[src/rtl/io_input_port_if.sv]
// Read-side bus between the core's input instruction and the input port buffer.
interface io_input_port_if;
  logic        rd_en;
  logic [31:0] rd_data;
  logic        data_valid;
  logic        stall;
  logic        overrun;

  modport master (output rd_en, input rd_data, data_valid, stall, overrun);
  modport slave  (input rd_en, output rd_data, data_valid, stall, overrun);
endinterface

[src/rtl/io_input_port.sv]
// Switch-bank input port: synchronizes switches and a bouncy confirm button,
// debounces the press and presents the captured value as a one-entry handshaked buffer.
module io_input_port #(
  parameter int unsigned DATA_WIDTH      = 18,
  parameter int unsigned DEBOUNCE_CYCLES = 16,
  parameter int unsigned CNT_WIDTH       = 5
) (
  input  logic                  clock,
  input  logic                  reset,
  input  logic [DATA_WIDTH-1:0] in,
  input  logic                  confirm_n,
  io_input_port_if.slave        bus
);

  localparam logic [1:0] IDLE    = 2'd0;
  localparam logic [1:0] ARMING  = 2'd1;
  localparam logic [1:0] RELEASE = 2'd2;

  localparam logic [CNT_WIDTH-1:0] CNT_LAST = CNT_WIDTH'(DEBOUNCE_CYCLES - 1);
  localparam logic [CNT_WIDTH-1:0] CNT_ONE  = CNT_WIDTH'(1);

  logic                  btn_m;
  logic                  btn_s;
  logic [DATA_WIDTH-1:0] sw_m;
  logic [DATA_WIDTH-1:0] sw_s;

  logic [1:0]            state;
  logic [1:0]            state_next;
  logic [CNT_WIDTH-1:0]  cnt;
  logic [CNT_WIDTH-1:0]  cnt_next;
  logic                  capture;

  logic [DATA_WIDTH-1:0] hold;
  logic                  valid;
  logic                  ovr;
  logic                  read;

  // Two-flop synchronizers; button idles high so it resets released
  always_ff @(posedge clock) begin
    if (!reset) begin
      btn_m <= 1'b1;
      btn_s <= 1'b1;
      sw_m  <= '0;
      sw_s  <= '0;
    end else begin
      btn_m <= confirm_n;
      btn_s <= btn_m;
      sw_m  <= in;
      sw_s  <= sw_m;
    end
  end

  always_ff @(posedge clock) begin
    if (!reset) begin
      state <= IDLE;
      cnt   <= '0;
    end else begin
      state <= state_next;
      cnt   <= cnt_next;
    end
  end

  // Debounce: a press needs DEBOUNCE_CYCLES synced lows, re-arming needs as many synced highs
  always_comb begin
    state_next = state;
    cnt_next   = cnt;
    capture    = 1'b0;
    case (state)
      IDLE: begin
        if (!btn_s) begin
          state_next = ARMING;
          cnt_next   = CNT_ONE;
        end else begin
          cnt_next   = '0;
        end
      end
      ARMING: begin
        if (btn_s) begin
          state_next = IDLE;
          cnt_next   = '0;
        end else if (cnt == CNT_LAST) begin
          capture    = 1'b1;
          state_next = RELEASE;
          cnt_next   = '0;
        end else begin
          cnt_next   = cnt + CNT_ONE;
        end
      end
      RELEASE: begin
        if (!btn_s) begin
          cnt_next   = '0;
        end else if (cnt == CNT_LAST) begin
          state_next = IDLE;
          cnt_next   = '0;
        end else begin
          cnt_next   = cnt + CNT_ONE;
        end
      end
      default: begin
        state_next = IDLE;
        cnt_next   = '0;
      end
    endcase
  end

  assign read = bus.rd_en & valid;

  // A capture in the same cycle as a read refills the buffer without flagging overrun
  always_ff @(posedge clock) begin
    if (!reset) begin
      hold  <= '0;
      valid <= 1'b0;
      ovr   <= 1'b0;
    end else begin
      if (capture) begin
        hold <= sw_s;
        if (valid && !read) ovr <= 1'b1;
      end
      valid <= capture | (valid & ~read);
    end
  end

  assign bus.data_valid = valid;
  assign bus.overrun    = ovr;
  assign bus.stall      = bus.rd_en & ~valid;
  assign bus.rd_data    = read ? 32'(hold) : 32'd0;

endmodule
[src/flat_wrapper.sv]
// flat-port wrapper written by rule: the top's interface ports become plain ports
module io_input_port_flat 
#(
  parameter int unsigned DATA_WIDTH      = 18,
  parameter int unsigned DEBOUNCE_CYCLES = 16,
  parameter int unsigned CNT_WIDTH       = 5
)
  (clock, reset, in, confirm_n, bus_rd_en, bus_rd_data, bus_data_valid, bus_stall, bus_overrun);
  io_input_port_if bus_i ();
  input  logic clock;
  input  logic reset;
  input  logic [DATA_WIDTH-1:0] in;
  input  logic confirm_n;
  input wire logic [$bits(bus_i.rd_en)-1:0] bus_rd_en;
  output wire logic [$bits(bus_i.rd_data)-1:0] bus_rd_data;
  output wire logic [$bits(bus_i.data_valid)-1:0] bus_data_valid;
  output wire logic [$bits(bus_i.stall)-1:0] bus_stall;
  output wire logic [$bits(bus_i.overrun)-1:0] bus_overrun;
  assign bus_i.rd_en = bus_rd_en;
  assign bus_rd_data = bus_i.rd_data;
  assign bus_data_valid = bus_i.data_valid;
  assign bus_stall = bus_i.stall;
  assign bus_overrun = bus_i.overrun;
  io_input_port #(.DATA_WIDTH(DATA_WIDTH), .DEBOUNCE_CYCLES(DEBOUNCE_CYCLES), .CNT_WIDTH(CNT_WIDTH)) u_core (.clock(clock), .reset(reset), .in(in), .confirm_n(confirm_n), .bus(bus_i));
endmodule
[config.mk]
export PLATFORM = ihp-sg13g2
export DESIGN_NAME = io_input_port_flat
export DESIGN_NICKNAME = d
export VERILOG_FILES = /design/src/rtl/io_input_port_if.sv /design/src/rtl/io_input_port.sv /design/src/flat_wrapper.sv
export SDC_FILE = /design/constraint.sdc
export NUM_CORES = 1
export LEC_CHECK = 0
export ABC_AREA = 1
export BUFFER_PORTS_ARGS = -buffer_cell sg13g2_buf_2
export CORE_ASPECT_RATIO = 0.8
export CORE_UTILIZATION = 38
export DETAILED_ROUTE_END_ITERATION = 16
export PLACE_DENSITY = 0.69
export SYNTH_ARGS = -nofsm -noshare
export SYNTH_HDL_FRONTEND = slang
export SYNTH_SLANG_ARGS = --single-unit
export TNS_END_PERCENT = 30
[constraint.sdc]
create_clock -name clock -period 1.05 [get_ports clock]
set_input_delay 0.0525 -clock clock [delete_from_list [all_inputs] [get_ports clock]]
set_output_delay 0.0525 -clock clock [all_outputs]
set_load 0.1 [all_outputs]
==> results of run 1 <==
## repair_timing
item,CTS,global route
hold endpoints to repair,24,0
setup buffers,4,22
gates resized for setup,19,28
setup endpoints to repair,29,37
hold buffers,23,0
pin swaps,2,16
## worst reg2reg max path: stages (launching register included)
cell and delay (ns):
dfrbpq_2 0.20, nand2_2 0.07, nor3_2 0.17, nand2_2 0.10, nor2_2 0.15, buf_1 0.11
inv_1 0.05, a21oi_1 0.08
## registers in the layout, summed over array words and instances, names as in the netlist
| signal | flops |
|---|---|
| u_core.cnt | 5 |
| u_core.hold | 18 |
| u_core.sw_s | 18 |
| u_core.state | 2 |
| u_core.sw_m | 18 |
| u_core.btn_m | 1 |
| u_core.bus.overrun | 1 |
| u_core.bus.data_valid | 1 |
| u_core.btn_s | 1 |
## worst paths after layout
path                                startpoint         endpoint  slack (ns)  depth (start not counted)
worst max-delay path             u_core.cnt[0]  u_core.state[1]       0.003                          7
worst min-delay path                     in[9]   u_core.sw_m[9]        0.25                          4
worst max register to register   u_core.cnt[0]  u_core.state[1]       0.003                          7
worst min register to register  u_core.sw_m[6]   u_core.sw_s[6]        0.25                          2
## power by group through the flow
stage | Combinational (mW) | Clock, mW | Sequential, mW
after floorplan | 0.195 | 0 | 3.45
after global placement | 0.231 | 0 | 3.45
after detailed placement | 0.234 | 0 | 3.45
after CTS | 0.286 | 1.94 | 3.42
after global routing | 0.323 | 2.06 | 3.42
final | 0.292 | 1.89 | 3.42
## per-layer routing
layer,wire (um),up-vias,track usage
Metal2,4520,913,0.118
Metal5,0,-,0
Metal3,3780,24,0.0907
Metal1,-,1307,-
Metal4,81,0,0
## cells in the final DEF, fill, tap and decap left out, drive strengths merged, types with 3 or more instances in the layout
cell type and n:
nor2 44, inv 81, a21oi 5, tielo 14
nand4 20, nor3 3, dlygate4sd3 23, nor2b 20
tiehi 65, dfrbpq 65, buf 115, nand2 61
## layout make-up
cell class                 count  share of cell area
inverter                      66              0.0469
tie                           79              0.0745
clock buffer                  17              0.0509
clock inverter                15              0.0106
multi-input combinational    160               0.188
sequential                    65               0.415
timing repair buffer         121               0.214
## synthesized netlist by cell type
library cell / n
o21ai_1: 1
dfrbpq_1: 65
nor3_2: 1
nor2b_1: 20
inv_1: 66
xnor2_1: 1
tiehi: 1
buf_8: 1
or2_1: 1
nand2_2: 1
buf_2: 2
nand2b_1: 2
nand3_1: 2
nand2_1: 60
nor2_2: 1
buf_1: 26
nor3_1: 2
nand4_1: 20
nor2_1: 43
tielo: 1
a21oi_1: 5
## cells by family after synthesis
logic type,count (synthesis),share of synthesized area
other,2,0.00284
buffers and inverters,95,0.115
flip-flops,65,0.624
AO/OA/AOI/OAI,6,0.0107
AND/OR/NAND/NOR,153,0.244
XOR/XNOR,1,0.00284
## through the flow
stage | utilization | cell area [um^2] | hold slack, ns | TNS (ns)
floorplan | - | 5750 | 0.136 | -0.359
finish | 0.584 | 7690 | 0.245 | 0
CTS | 0.561 | 7400 | 0.230 | 0
global placement | 0.486 | 6400 | 0.199 | 0
global route | 0.584 | 7690 | 0.223 | -1.18
detailed placement | 0.486 | 6400 | 0.203 | -0.00287
==> metrics.md, run 1 <==
| Metric | Value |
|---|---|
| Status | `finished, violations left` |
| Failing checks | `fanout limit` |
| Vias/cell | `4.29` |
| Max-fanout violation count | `1` |
| CP cell instances | `nand2_2 > nor3_2 > nand2_2 > nor2_2 > buf_1 > inv_1 > a21oi_1` |
| Nets | `532` |
| Clk network pwr share | `0.338` |
| Worst Path Required | `1.25 ns` |
| WP data arrival | `1.25 ns` |
| Core area | `13200 um^2` |
| Routed Antenna Nets | `0` |
| Hold crit path type | `primary input to flop` |
| Comb power frac | `0.052` |
| Sequential fraction of the synthesis area | `0.624` |
| Clk sink count | `65` |
| Largest delay contributor family on the critical path | `simple AND/OR/NAND/NOR gates` |
| Hold Violations, Final | `0` |
| Area leader, netlist | `dfrbpq_1` |
| CTS tree | `done` |
| Yosys warnings | `1` |
| Ports | `57` |
| Num CTS Buffers | `17` |
| Die H | `139 um` |
| Port-buffer cells | `42` |
| Fmax | `955 MHz` |
| Post-route insts no fill | `about 520` |
| Finish-stage setup viols | `0` |
| RSZ-0062 raised after global routing | `yes` |
| Sequential fraction of design power | `0.610` |
| Root buffer cell | `buf_4` |
| Yosys reg bits | `65` |
| Critical path startpoint category | `flop` |
| Pin count of the biggest net entering global routing | `17` |
| Max-cap violations | `0` |
| Most used cell, CP | `nand2_2` |
| Initial Util | `0.387` |
| Total grt overflow | `0` |
| Overall power | `approximately 5.6 mW` |
| FILL cells | `690` |
| Tmin final | `1.05 ns` |
| Int Power | `4.70 mW` |
| Syn Area/Cell | `between 15 and 20 um^2` |
| Vias | `around 2200` |
| Crit-path max cell delay | `~0.20 ns` |
| Leakage | `400 nW` |
| Min setup slack post-route | `between 0.002 and 0.003 ns` |
| Routability cong. | `0.509` |
| Synthesized instance count | `roughly 320` |
| Number of tapcells | `0` |
| Register area | `approximately 3200 um^2` |
| GRT Util Overall | `0.0518` |
| Switch Pwr | `910 uW` |
| Critical path endpoint category | `flop` |
| Wirelength per Cell | `roughly 16 um` |
| DRT iter0 DRCs | `90` |
| Slowest cell on the critical path | `dfrbpq_2` |
| WL final | `8380 um` |
| Final Skew | `0.00400 ns` |
| Row count | `27` |
| Ratio of final minimum period to clock period | `0.998` |
| Place WS | `-0.00287 ns` |
| Area grow syn2layout | `50.7%` |
| Die area | `22800 um^2` |
| Peak supply drop | `11.9 mV` |
| First-pass GRT wire length | `13100 um` |
| Worst slew pin tran | `0.218 ns` |
| WP buf/inv | `2` |
| DRC errors left | `0` |
| Cell Pwr Density | `729 nW/um^2` |
| Top area cells in the synthesized netlist | `dfrbpq_1, nand2_1, inv_1` |
| Diodes inserted | `0` |
| Unique masters post-synth | `21` |
| Max-slew violation count | `0` |
| H-tree level count | `4` |
| Skew-Pair Late Insertion Delay | `around 0.33 ns` |
| Initial antenna violation count | `0` |
| Slew headroom | `0.913` |
| Mapped Area | `roughly 5100 um^2` |
| Share of cells above drive strength 1 | `0.208` |
| Placed Cells | `between 400 and 500` |
| Vias in the first global route | `2295` |
| Drt first pass iters | `4` |
| Crit path max fanout | `5` |
| Clock-pin slew on the worst setup and hold paths | `0.03 ns` |
| Multi-input gate area | `approximately 1400 um^2` |
| HPWL after DPL | `5950 um` |
| Yosys top cell area share | `0.624` |
| Crit path kind | `flop to flop` |
| Switch share | `0.162` |
| Die width | `approximately 160 um` |
| Longest Clk Path Bufs | `2` |
Power figures use the tool's default switching activity.
==> inputs of run 2 (changes only) <==
--- a/config.mk
+++ b/config.mk
@@ -5,12 +5,14 @@
 export SDC_FILE = /design/constraint.sdc
 export NUM_CORES = 1
 export LEC_CHECK = 0
-export ABC_AREA = 1
 export BUFFER_PORTS_ARGS = -buffer_cell sg13g2_buf_2
+export CELL_PAD_IN_SITES_DETAIL_PLACEMENT = 0
+export CELL_PAD_IN_SITES_GLOBAL_PLACEMENT = 2
 export CORE_ASPECT_RATIO = 0.8
 export CORE_UTILIZATION = 38
 export DETAILED_ROUTE_END_ITERATION = 16
-export PLACE_DENSITY = 0.69
+export GPL_TIMING_DRIVEN = 0
+export PLACE_DENSITY = 0.91
 export SYNTH_ARGS = -nofsm -noshare
 export SYNTH_HDL_FRONTEND = slang
 export SYNTH_SLANG_ARGS = --single-unit
==> run 2 against run 1 <==
  * The flow finishes with violations (fanout limit, setup timing)
  * Sequential power barely moved
  * Sequential share of layout area up 1.8 points
  * Worst hold slack lost 0.13 ns
  * Synthesized cell count fell by 25%
  * Highest routed layer unchanged
==> metrics.md, run 2 <==
| Metric | Value |
|---|---|
| Status | `finished, violations left` |
| Failing checks | `fanout limit, setup timing` |
| Yosys warnings | `1` |
| H-tree level count | `4` |
| Initial antenna violation count | `0` |
| Sequential fraction of design power | `0.610` |
| Synthesized instance count | `between 200 and 250` |
| Port-buffer cells | `41` |
| Yosys reg bits | `65` |
| Max-cap violations | `0` |
| Number of tapcells | `0` |
| Area leader, netlist | `dfrbpq_1` |
| Nets | `444` |
| Worst slew pin tran | `0.216 ns` |
| Leakage | `382 nW` |
| Critical path startpoint category | `flop` |
| Unique masters post-synth | `26` |
| Mapped Area | `~5000 um^2` |
| Final Core Density | `0.591` |
| Vias | `1849` |
| CTS tree | `done` |
| Final Skew | `between 0.002 and 0.0025 ns` |
| Hold crit path type | `primary input to flop` |
| Crit path kind | `flop to flop` |
| Routed Antenna Nets | `0` |
| Post-route cell area | `7390 um^2` |
| WP data arrival | `1.34 ns` |
| Clock-pin slew on the worst setup and hold paths | `~0.03 ns` |
| Wirelength per Cell | `17.7 um` |
| Tmin final | `roughly 1.1 ns` |
| Core area | `~13000 um^2` |
| Peak supply drop | `21.5 mV` |
| Routability cong. | `0.496` |
| Area grow syn2layout | `48.6%` |
| DRC errors left | `0` |
| Worst Path Required | `1.26 ns` |
| HPWL after DPL | `5600 um` |
| Switch Pwr | `898 uW` |
| Most frequent cells in the layout | `and2_1, tiehi, dfrbpq_1` |
| Hold Violations, Final | `0` |
| RSZ-0062 raised after global routing | `yes` |
| Max-fanout violation count | `1` |
| Max-slew violation count | `0` |
| Die width | `163 um` |
| Cell area after placement | `6020 um^2` |
| Critical path endpoint category | `flop` |
| Biggest regs | `u_core.hold (18), u_core.sw_m (18), u_core.sw_s (18)` |
| Fmax | `889 MHz` |
| Die H | `137 um` |
| Longest Clk Path Bufs | `2` |
| Int Power | `4.71 mW` |
| Diodes inserted | `0` |
| Num CTS Buffers | `17` |
| Row count | `26` |
| Crit path max fanout | `3` |
| Initial Util | `0.398` |
| Cell Pwr Density | `759 nW/um^2` |
| Root buffer cell | `buf_4` |
| Sequential fraction of the synthesis area | `0.641` |
| Share of cells above drive strength 1 | `0.214` |
| Ports | `57` |
| DRT iter0 DRCs | `63` |
| Total grt overflow | `0` |
| Die area | `22400 um^2` |
| Drt first pass iters | `4` |
| FILL cells | `648` |
| Syn Area/Cell | `20.7 um^2` |
| Yosys top cell area share | `0.641` |
| Commonest non-fill, non-tap cell in the layout | `and2_1` |
| Most common cell in the netlist | `and2_1` |
| Clk sink count | `65` |
| First-pass GRT wire length | `12100 um` |
| Vias in the first global route | `1984` |
| Ratio of final minimum period to clock period | `1.07` |
| Top area cells in the synthesized netlist | `dfrbpq_1, and2_1, mux2_1` |
| Clk network pwr share | `0.337` |
| WL final | `just under 8000 um` |
| GRT Util Overall | `0.0496` |
| Most common library cells after synthesis | `and2_1, dfrbpq_1, buf_1, mux2_1, mux2_2` |
| Slew headroom | `0.914` |
| Pin count of the biggest net entering global routing | `17` |
| Finish-stage setup viols | `25` |
| Comb power frac | `0.052` |
| Vias/cell | `4.25` |
| Switch share | `0.160` |
| Fin Setup TNS | `-1.28 ns` |
| Top FF cell, synth | `dfrbpq_1` |
| Skew-Pair Late Insertion Delay | `0.33 ns` |
| Min setup slack post-route | `-0.0747 ns` |
[run 2: cells by family (layout without fill, tap and decap cells)]
logic type | Yosys count | after routing | synth area share
AOI/OAI and AO/OA | 6 | 6 | 0.0117
DFF | 65 | 65 | 0.641
muxes | 18 | 18 | 0.0679
xor gates and xnor gates | 3 | 3 | 0.00876
buffers and inverters | 29 | 147 | 0.0526
and+or+nand+nor | 117 | 117 | 0.215
other | 2 | 79 | 0.00292
[run 2: worst max-delay path, cell delays in order, from the launching register on]
cell	delay (ns)
dfrbpq_2	0.19
nand4_1	0.10
buf_2	0.11
nor4_2	0.13
buf_8	0.12
buf_16	0.07
buf_16	0.06
buf_1	0.07
mux2_1	0.15
[run 2: power by group through the flow]
stage | clock (mW) | sequential, mW | combinational, mW
5_1_grt | 2.06 | 3.42 | 0.322
3_3_place_gp | 0 | 3.45 | 0.234
3_5_place_dp | 0 | 3.45 | 0.243
4_1_cts | 1.94 | 3.42 | 0.289
6_report | 1.89 | 3.42 | 0.294
2_1_floorplan | 0 | 3.45 | 0.194
[run 2: area by class of cell]
class	count	area [um^2]	area share
flip-flops and latches	65	3190	0.432
clock inverters	15	81.6	0.0111
plain buffers	26	281	0.0381
inverters	2	10.9	0.00147
tie cells	79	573	0.0776
repair buffers	87	1320	0.179
multi-input cells	144	1530	0.208
clock buffers	17	392	0.0531
[run 2: timing repair]
item	in CTS	in global routing
pin swaps	4	2
setup buffers	9	4
setup endpoints to repair	36	36
hold buffers	20	0
gates resized for setup	51	10
cloned	0	0
endpoints found under the hold margin	20	0
[run 2: routing by layer]
metal / up-vias / part of all wire / wire (um) / global-route usage
Metal2: 739 / 0.53 / 4070 / 0.117
Metal5: - / 0 / 0 / 0
Metal4: 0 / 0.0040 / 31 / 0
Metal3: 5 / 0.47 / 3590 / 0.0842
Metal1: 1105 / - / - / -
[run 2: path summary, 6_finish.rpt]
| kind | from | to | slack [ns] | cells past startpoint |
|---|---|---|---|---|
| worst max register to register | u_core.cnt[2] | u_core.hold[12] | -0.07 | 8 |
| worst min register to register | u_core.sw_m[17] | u_core.sw_s[17] | 0.26 | 1 |
| worst max-delay path | u_core.cnt[2] | u_core.hold[12] | -0.07 | 8 |
| worst min-delay path | reset | u_core.hold[5] | 0.11 | 4 |
[run 2: through the flow]
| step | cells | hold slack [ns] | power, mW | setup WS, ns |
|---|---|---|---|---|
| after floorplan | 317 | 0.144 | 3.64 | 0.00212 |
| after global placement | 358 | 0.209 | 3.69 | -0.144 |
| after detailed placement | 371 | 0.208 | 3.70 | -0.693 |
| after CTS | 431 | 0.109 | 5.65 | -0.104 |
| after global routing | 435 | 0.110 | 5.80 | -0.155 |
| final | 435 | 0.113 | 5.61 | -0.0747 |
==> inputs of run 3 (changes only) <==
--- a/config.mk
+++ b/config.mk
@@ -13,6 +13,7 @@
 export DETAILED_ROUTE_END_ITERATION = 16
 export GPL_TIMING_DRIVEN = 0
 export PLACE_DENSITY = 0.91
+export REMOVE_ABC_BUFFERS = 1
 export SYNTH_ARGS = -nofsm -noshare
 export SYNTH_HDL_FRONTEND = slang
 export SYNTH_SLANG_ARGS = --single-unit
==> run 3 against run 2 <==
  * The run still ends with fanout limit, setup timing unresolved
  * Die area unchanged
  * Largest power group unchanged
  * Clock power about the same
  * Largest cell class unchanged
  * Flip-flop and latch count unchanged
  * Sequential share of layout area up 1.7 points
  * Cell area down 3.9%
  * Combinational power down 4%
  * Register-to-register slack better by 0.07 ns
  * First-iteration DRC count down 4.8%
  * Core utilization down 2.3 points
==> metrics.md, run 3 (same netlist as run 2, synthesis figures left out) <==
| Metric | Value |
|---|---|
| Status | `finished, violations left` |
| Failing checks | `fanout limit, setup timing` |
| Cell Pwr Density | `789 nW/um^2` |
| Root buffer cell | `buf_4` |
| Comb power frac | `0.051` |
| Final Skew | `just under 0.007 ns` |
| Skew-Pair Late Insertion Delay | `0.33 ns` |
| Core area | `between 10000 and 15000 um^2` |
| Worst Hold End | `u_core.sw_s[17]` |
| HPWL after DPL | `5500 um` |
| Ratio of final minimum period to clock period | `1.01` |
| Longest Clk Path Bufs | `2` |
| Hold crit path type | `primary input to flop` |
| WP data arrival | `1.01 ns` |
| Tmin final | `1.06 ns` |
| Largest delay contributor family on the critical path | `buffers and inverters` |
| Die width | `163 um` |
| GRT Util Overall | `0.0515` |
| Hold wc startpoint | `reset` |
| FF-to-FF End | `u_core.hold[0]` |
| DRC errors left | `0` |
| Leakage | `393 nW` |
| Overall power | `roughly 5.6 mW` |
| Clock-pin slew on the worst setup and hold paths | `0.03 ns` |
| Critical Path Start | `u_core.bus.data_valid` |
| Row count | `26` |
| Share of cells above drive strength 1 | `0.192` |
| H-tree level count | `4` |
| Port-buffer cells | `42` |
| Pin count of the biggest net entering global routing | `17` |
| Worst Hold Slack | `roughly 0.023 ns` |
| Worst Reg-to-Reg Cells | `5` |
| Commonest non-fill, non-tap cell in the layout | `and2_1` |
| Routability cong. | `0.482` |
| Slew headroom | `0.914` |
| Fmax | `945 MHz` |
| Cell area after placement | `5800 um^2` |
| Worst slew pin tran | `0.215 ns` |
| Reg2reg setup slack | `0 ns` |
| Place WS | `-0.826 ns` |
| Reg2Reg Launch Point | `u_core.cnt[2]` |
| Diodes inserted | `0` |
| Biggest regs | `u_core.hold (18), u_core.sw_m (18), u_core.sw_s (18)` |
| Finish-stage setup viols | `9` |
| RSZ-0062 raised after global routing | `yes` |
| Max-cap violations | `0` |
| Max-slew violation count | `0` |
| WL final | `7740 um` |
| Crit-path max cell delay | `0.18 ns` |
| Critical path endpoint category | `primary output` |
| Initial antenna violation count | `0` |
| CTS tree | `done` |
| Hold Violations, Final | `0` |
| Num CTS Buffers | `17` |
| Most used cell, CP | `buf_8` |
| Metal2 WL | `roughly 4600 um` |
| Total grt overflow | `0` |
| WL Metal4 | `35 um` |
| Vias in the first global route | `1944` |
| Critical path startpoint category | `flop` |
| Min setup slack post-route | `-0.00786 ns` |
| Vias | `1748` |
| Vias/cell | `4.24` |
| Crit path max fanout | `8` |
| Switch share | `0.161` |
| Min-Delay Path Depth | `3` |
| Drt first pass iters | `4` |
| Int Power | `4.70 mW` |
| First-pass GRT wire length | `around 12000 um` |
| Final Core Density | `0.568` |
| Clk sink count | `65` |
| Metal3 routed WL | `between 3000 and 4000 um` |
| Number of tapcells | `0` |
| Peak supply drop | `6.61 mV` |
| Nets | `421` |
| Max-fanout violation count | `1` |
| Post-route cell area | `7100 um^2` |
| Most frequent cells in the layout | `and2_1, tiehi, dfrbpq_1` |
| CP cell instances | `and2_2 > buf_8 > buf_16 > and2_1 > buf_8` |
| Die area | `22400 um^2` |
| Routed Antenna Nets | `0` |
| Wirelength per Cell | `18.8 um` |
| Slowest cell on the critical path | `dfrbpq_2` |
| Die H | `137 um` |
| Crit path kind | `flop to primary output` |
| Switch Pwr | `about 900 uW` |
| Ports | `57` |
| Clk network pwr share | `0.338` |
| Sequential fraction of design power | `0.611` |
| DRT iter0 DRCs | `60` |
| Area grow syn2layout | `42.9%` |
| Initial Util | `0.398` |
| Worst Path Required | `1.00 ns` |
| WP buf/inv | `3` |
## run 3: cell count changes in the layout (fill, tap and decap cells not counted), sizes merged
cell / change
buf: -23
## run 3: final cells by class
class	instances	area [um^2]
fillers	665	5400
tie cells	79	573
flip-flops and latches	65	3190
clock inverters	15	81.6
inverters	2	10.9
clock buffers	17	392
multi-input cells	144	1510
repair buffers	90	1340
## run 3: layer usage
layer / GRT usage / part of all wire / up-vias
Metal5: 0 / 0 / -
Metal4: 0.000200 / 0.0045 / 0
Metal3: 0.0817 / 0.41 / 13
Metal2: 0.129 / 0.59 / 677
Metal1: - / - / 1058
## run 3: what timing repair did
item / CTS / global route
pin swaps: 4 / 1
setup buffers: 8 / 2
hold buffers: 20 / 0
gates resized for setup: 55 / 4
setup endpoints to repair: 36 / 35
endpoints found under the hold margin: 20 / 0
## run 3: power groups by stage
stage               clock network [mW]  registers [mW]  logic, mW
floorplan                            0            3.45      0.164
global placement                     0            3.45      0.215
detailed placement                   0            3.45      0.232
CTS                               1.95            3.42      0.279
global route                      2.07            3.42      0.308
finish                            1.89            3.42      0.283
## run 3: how the worst max path moves through the flow
stage | end | depth (start not counted)
6_report | bus_rd_data[7] | 5
5_1_grt | u_core.hold[0] | 5
4_1_cts | bus_rd_data[8] | 5
3_5_place_dp | u_core.hold[3] | 5
3_3_place_gp | u_core.hold[1] | 3
2_1_floorplan | u_core.hold[0] | 3
## run 3: per-stage QoR
step	setup TNS, ns	cells
after detailed placement	-12.16	351
after global routing	-1.99	412
after global placement	-19.44	332
after CTS	-0.371	410
final	-0.0374	412
after floorplan	-12.22	290
## run 3: worst reg2reg max path: cells and delay by family, from the launching register on
kind                   cells  stage delay (ns)
DFF                        1             0.20
muxes                      1             0.17
and+or+nand+nor            2             0.34
buffers and inverters      2             0.22
